File: src/rtl/reg_read_responder.sv
// Shared register bank with one write port and CORES round-robin read requesters.
// Reads complete one cycle after the handshake; a same-edge write is forwarded to the reader.
module reg_read_responder #(
  parameter int WIDTH  = 12,
  parameter int DEPTH  = 16,
  parameter int ADDR_W = 4,
  parameter int CORES  = 4
) (
  input  logic                     clock,
  input  logic                     rst,
  input  logic                     wr_en,
  input  logic [ADDR_W-1:0]        wr_addr,
  input  logic [WIDTH-1:0]         wr_data,
  input  logic [CORES-1:0]         req_valid,
  input  logic [CORES*ADDR_W-1:0]  req_addr,
  output logic [CORES-1:0]         req_ready,
  output logic [CORES-1:0]         rsp_valid,
  output logic [WIDTH-1:0]         rsp_data,
  output logic                     busy
);

  localparam int PTR_W = (CORES > 1) ? $clog2(CORES) : 1;

  logic [WIDTH-1:0]  bank_q [DEPTH];
  logic [PTR_W-1:0]  ptr_q, ptr_d;
  logic [CORES-1:0]  pend_valid_q, pend_valid_d;
  logic [WIDTH-1:0]  pend_data_q, pend_data_d;

  logic [CORES-1:0]  grant;
  logic [PTR_W-1:0]  grant_idx;
  logic              grant_any;
  logic              handshake;
  int unsigned       scan_int;
  logic [PTR_W-1:0]  scan_sel;
  logic [ADDR_W-1:0] rd_addr;
  logic [WIDTH-1:0]  rd_data;

  always_ff @(posedge clock or negedge rst) begin
    if (!rst) begin
      for (int i = 0; i < DEPTH; i++) bank_q[i] <= '0;
    end else if (wr_en && (int'(wr_addr) < DEPTH)) begin
      bank_q[wr_addr] <= wr_data;
    end
  end

  // Rotating priority: the first valid requester at or after ptr_q wins.
  always_comb begin
    grant_idx = '0;
    grant_any = 1'b0;
    scan_int  = 0;
    scan_sel  = '0;
    for (int i = 0; i < CORES; i++) begin
      scan_int = (int'(ptr_q) + i) % CORES;
      scan_sel = PTR_W'(scan_int);
      if (!grant_any && req_valid[scan_sel]) begin
        grant_any = 1'b1;
        grant_idx = scan_sel;
      end
    end
  end

  // Grants are suppressed while reset is held so no handshake can be seen.
  always_comb begin
    handshake = grant_any && rst;
    grant     = '0;
    if (handshake) grant[grant_idx] = 1'b1;
  end

  assign rd_addr = req_addr[grant_idx*ADDR_W +: ADDR_W];

  always_comb begin
    if (int'(rd_addr) >= DEPTH) begin
      rd_data = '0;
    end else if (wr_en && (wr_addr == rd_addr)) begin
      rd_data = wr_data;
    end else begin
      rd_data = bank_q[rd_addr];
    end
  end

  always_comb begin
    pend_valid_d = grant;
    pend_data_d  = pend_data_q;
    ptr_d        = ptr_q;
    if (handshake) begin
      pend_data_d = rd_data;
      ptr_d       = PTR_W'((int'(grant_idx) + 1) % CORES);
    end
  end

  always_ff @(posedge clock or negedge rst) begin
    if (!rst) begin
      ptr_q        <= '0;
      pend_valid_q <= '0;
      pend_data_q  <= '0;
    end else begin
      ptr_q        <= ptr_d;
      pend_valid_q <= pend_valid_d;
      pend_data_q  <= pend_data_d;
    end
  end

  assign req_ready = grant;
  assign rsp_valid = pend_valid_q;
  assign rsp_data  = pend_data_q;
  assign busy      = |req_valid;

endmodule

File: config.mk
export PLATFORM = asap7
export DESIGN_NAME = reg_read_responder
export DESIGN_NICKNAME = d
export VERILOG_FILES = /design/src/rtl/reg_read_responder.sv
export SDC_FILE = /design/constraint.sdc
export NUM_CORES = 1
export LEC_CHECK = 0
export BUFFER_PORTS_ARGS = -buffer_cell BUFx2_ASAP7_75t_R
export CAP_MARGIN = 30
export CELL_PAD_IN_SITES_DETAIL_PLACEMENT = 2
export CELL_PAD_IN_SITES_GLOBAL_PLACEMENT = 2
export CORE_ASPECT_RATIO = 1.25
export CORE_MARGIN = 3
export CORE_UTILIZATION = 43
export CORNER = TC
export DETAILED_ROUTE_END_ITERATION = 7
export PLACE_DENSITY = 0.78
export SYNTH_ARGS = -nofsm -noshare
export SYNTH_HDL_FRONTEND = slang
export SYNTH_SLANG_ARGS = --single-unit
File: constraint.sdc
# times in ps, capacitances in fF
create_clock -name clock -period 460 [get_ports clock]
set_input_delay 0 -clock clock [delete_from_list [all_inputs] [get_ports clock]]
set_output_delay 0 -clock clock [all_outputs]
set_load 0.5 [all_outputs]
==> impl_results.md <==
- Yosys reg bits: 210
- Final nets: 1436
- # fillers: 2436
- Reg2Reg Depth: 11
- Syn avg cell area: 0.1466 sq um
- Static leakage: 124.1 nW
- Failing checks: negative hold slack, negative setup slack
- Core Area: 376.7 sq um
- DRT antenna net count: 0
- Crit path kind: flop to flop
- WL final: 4.911 mm
- Max-slew headroom: 2.993%
- Via count: 12354
- Clock Skews: 7.769 ps
- Peak VDD IR: 0.003619 V
- Fin area: 189.1 sq um
- Row count: 80
- TritonCTS Sinks: 210
- Setup ws final: -2.725 ps
- First-pass GRT wire length: 7.209 mm
- Fraction of layout cells with a size suffix above 1: 26.83%
- GR Overflow Total: 0
- Post-route minimum period: 462.7 ps
- P per Cell Area: 11670 mW/mm^2
- Placement Setup Slack: 5.780 ps
- CTS buffer count: 14
- Iter 0 DRT Violations: 262
- Critical Path Start Type: flop
- CTS Root Cell: BUFx8
- Ys Warns: 1
- Area post-placement: 178.5 sq um
- Htree depth: 1
- Wire per inst: 3.138 um
- Clock Pin Slew Worst Setup and Hold Paths: 18 ps
- Area Growth Syn to Fin: 14.79%
- Initial Utilization: 43.72%
- Worst hold margin: -0.7608 ps
- Post-route DRC: 0
- Sequential fraction of the synthesis area: 48.33%
- Drt pass-1 iters: 4
- Hpwl dp: 2.925 mm
- Crit share post-route: 100.6%
- IO Count: 60
- Status: finished with violations
- Final Slew Violations: 0
- Most frequent cells in the layout: 210 x DFFASRHQNx1, 210 x TIEHIx1, 183 x AO21x1
- Die height: 27.88 um
- CTS tree: done
- Crit end category: flop
- # setup viols final: 1
- CP arrival: 523 ps
- Die Span X: 23.51 um
- Mapped cell area: 164.7 sq um
- # diodes: 0
- Fmax achieved: 2161 MHz
- Port bufs: 59
- CP required: 520 ps
- Crit Path Max Fanout: 86
- Die area: 655.4 sq um
- Reg2Reg Capture Point: rsp_data[9]
- Routed vias/inst: 7.894
- HP Class: input pin to asynchronous set/reset pin
- Largest net degree at the start of global routing: 114
- Reg-to-reg startpoint: ptr_q[1]
- Number of global-route vias before repair: 11385
- Internal reg-to-reg setup slack: -3 ps
- Hold Vio Cnt, Final: 2
- Clock Path Buffers: 3
- Cells after Synth: 1124
- Clock latency at the later pin of the worst-skew pair: 84 ps
- Worst slew pin tran: 310.4 ps
- Distinct cells, synth: 25
- Total GRT Usage: 8.712%
- Total of max-cap violations: 0
- Routability cong.: 0.5445
==> critical path, stage by stage (launching register included) <==
cell and delay, ps:
DFFASRHQNx1 66, INVx2 16, AOI221x1 20, BUFx3 30, OA211x2 37, AO211x2 34
BUFx24 32, AND3x1 40, AO221x1 30, OA211x2 38, OR4x1 36, AOI221x1 16
==> where the power goes <==
| part | internal (mW) | total (mW) | switching, mW |
|---|---|---|---|
| sequential | 0.671 | 0.769 | 0.0980 |
| combinational | 0.514 | 1.00 | 0.486 |
| clock | 0.234 | 0.437 | 0.203 |
==> layout make-up <==
type                       count  area [sq um]  area share [%]
timing repair buffer         159         13.28           7.024
sequential                   210         79.61           42.10
tie                          210         9.185           4.858
multi-input combinational    763         74.96           39.64
inverter                      39         1.720          0.9099
tap                          160         4.666           2.467
clock buffer                  20         5.074           2.683
clock inverter                 4        0.5978          0.3161
==> synthesized netlist by cell type, drive strengths merged <==
cell         n  area [sq um]
OR4         12         1.225
OA211       58         6.765
BUF        111         8.456
INV         39         1.720
OR2          1       0.08748
NOR2        87         7.611
AOI211       2        0.3499
OAI21        2        0.2333
AO21       183         16.01
AOI221      13         2.654
AND2         8        0.6998
AND4         3        0.3062
OR3         32         2.799
XNOR2        5        0.8019
AND5         2        0.2333
OA21       113         11.53
DFFASRHQN  210         79.61
AO211        7         1.633
TIEHI        1       0.04374
NAND2      121         10.59
AND3        90         7.873
AO221       24         3.499
==> registers in the layout (all words and copies together) (netlist names) <==
signal     count
rsp_valid      4
rsp_data      12
bank_q       192
ptr_q          2
==> layer usage <==
layer / GRT usage (%) / wire length, um / part of all wire (%)
M7: 0 / 0 / 0
M4: 1.642 / 344 / 7.0
M6: 0 / 0 / 0
M3: 19.88 / 2655 / 54
M5: 1.433 / 87 / 1.8
M2: 18.81 / 1823 / 37
==> repair_timing <==
item                       in CTS  in global routing
hold buffers                   51                  2
hold endpoints to repair      256                  7
setup endpoints to repair       0                 12
gates resized for setup         0                  4
setup buffers                   0                  9
==> worst max path at each step <==
stage,from,endpoint,slack [ps],cells past startpoint
6_report,ptr_q[1],rsp_data[9],-3,11
5_1_grt,ptr_q[1],rsp_data[3],-2,11
4_1_cts,ptr_q[0],rsp_data[8],4,10
3_5_place_dp,ptr_q[0],rsp_data[9],6,10
3_3_place_gp,ptr_q[1],rsp_data[8],12,10
2_1_floorplan,ptr_q[0],rsp_data[10],18,12
==> cell families after synthesis <==
logic type	synth area share [%]
flops	48.33
xor+xnor	0.4868
other cells	0.02655
compound gates	25.91
buf+inv	6.178
simple gates	19.07
==> stage by stage <==
stage | util, % | power, mW | instances | TNS [ps] | hold WS, ps
2_1_floorplan | - | 1.563 | 1333 | 0 | -21.16
3_3_place_gp | 47.39 | 1.731 | 1479 | 0 | 5.285
3_5_place_dp | 47.39 | 1.740 | 1479 | 0 | 5.082
4_1_cts | 49.88 | 2.186 | 1554 | 0 | 0.1205
5_1_grt | 50.19 | 2.275 | 1565 | -3.411 | 0.09564
6_report | 50.19 | 2.206 | 1565 | -2.725 | -0.7608
No activity file was read; power rests on OpenSTA's default activity.
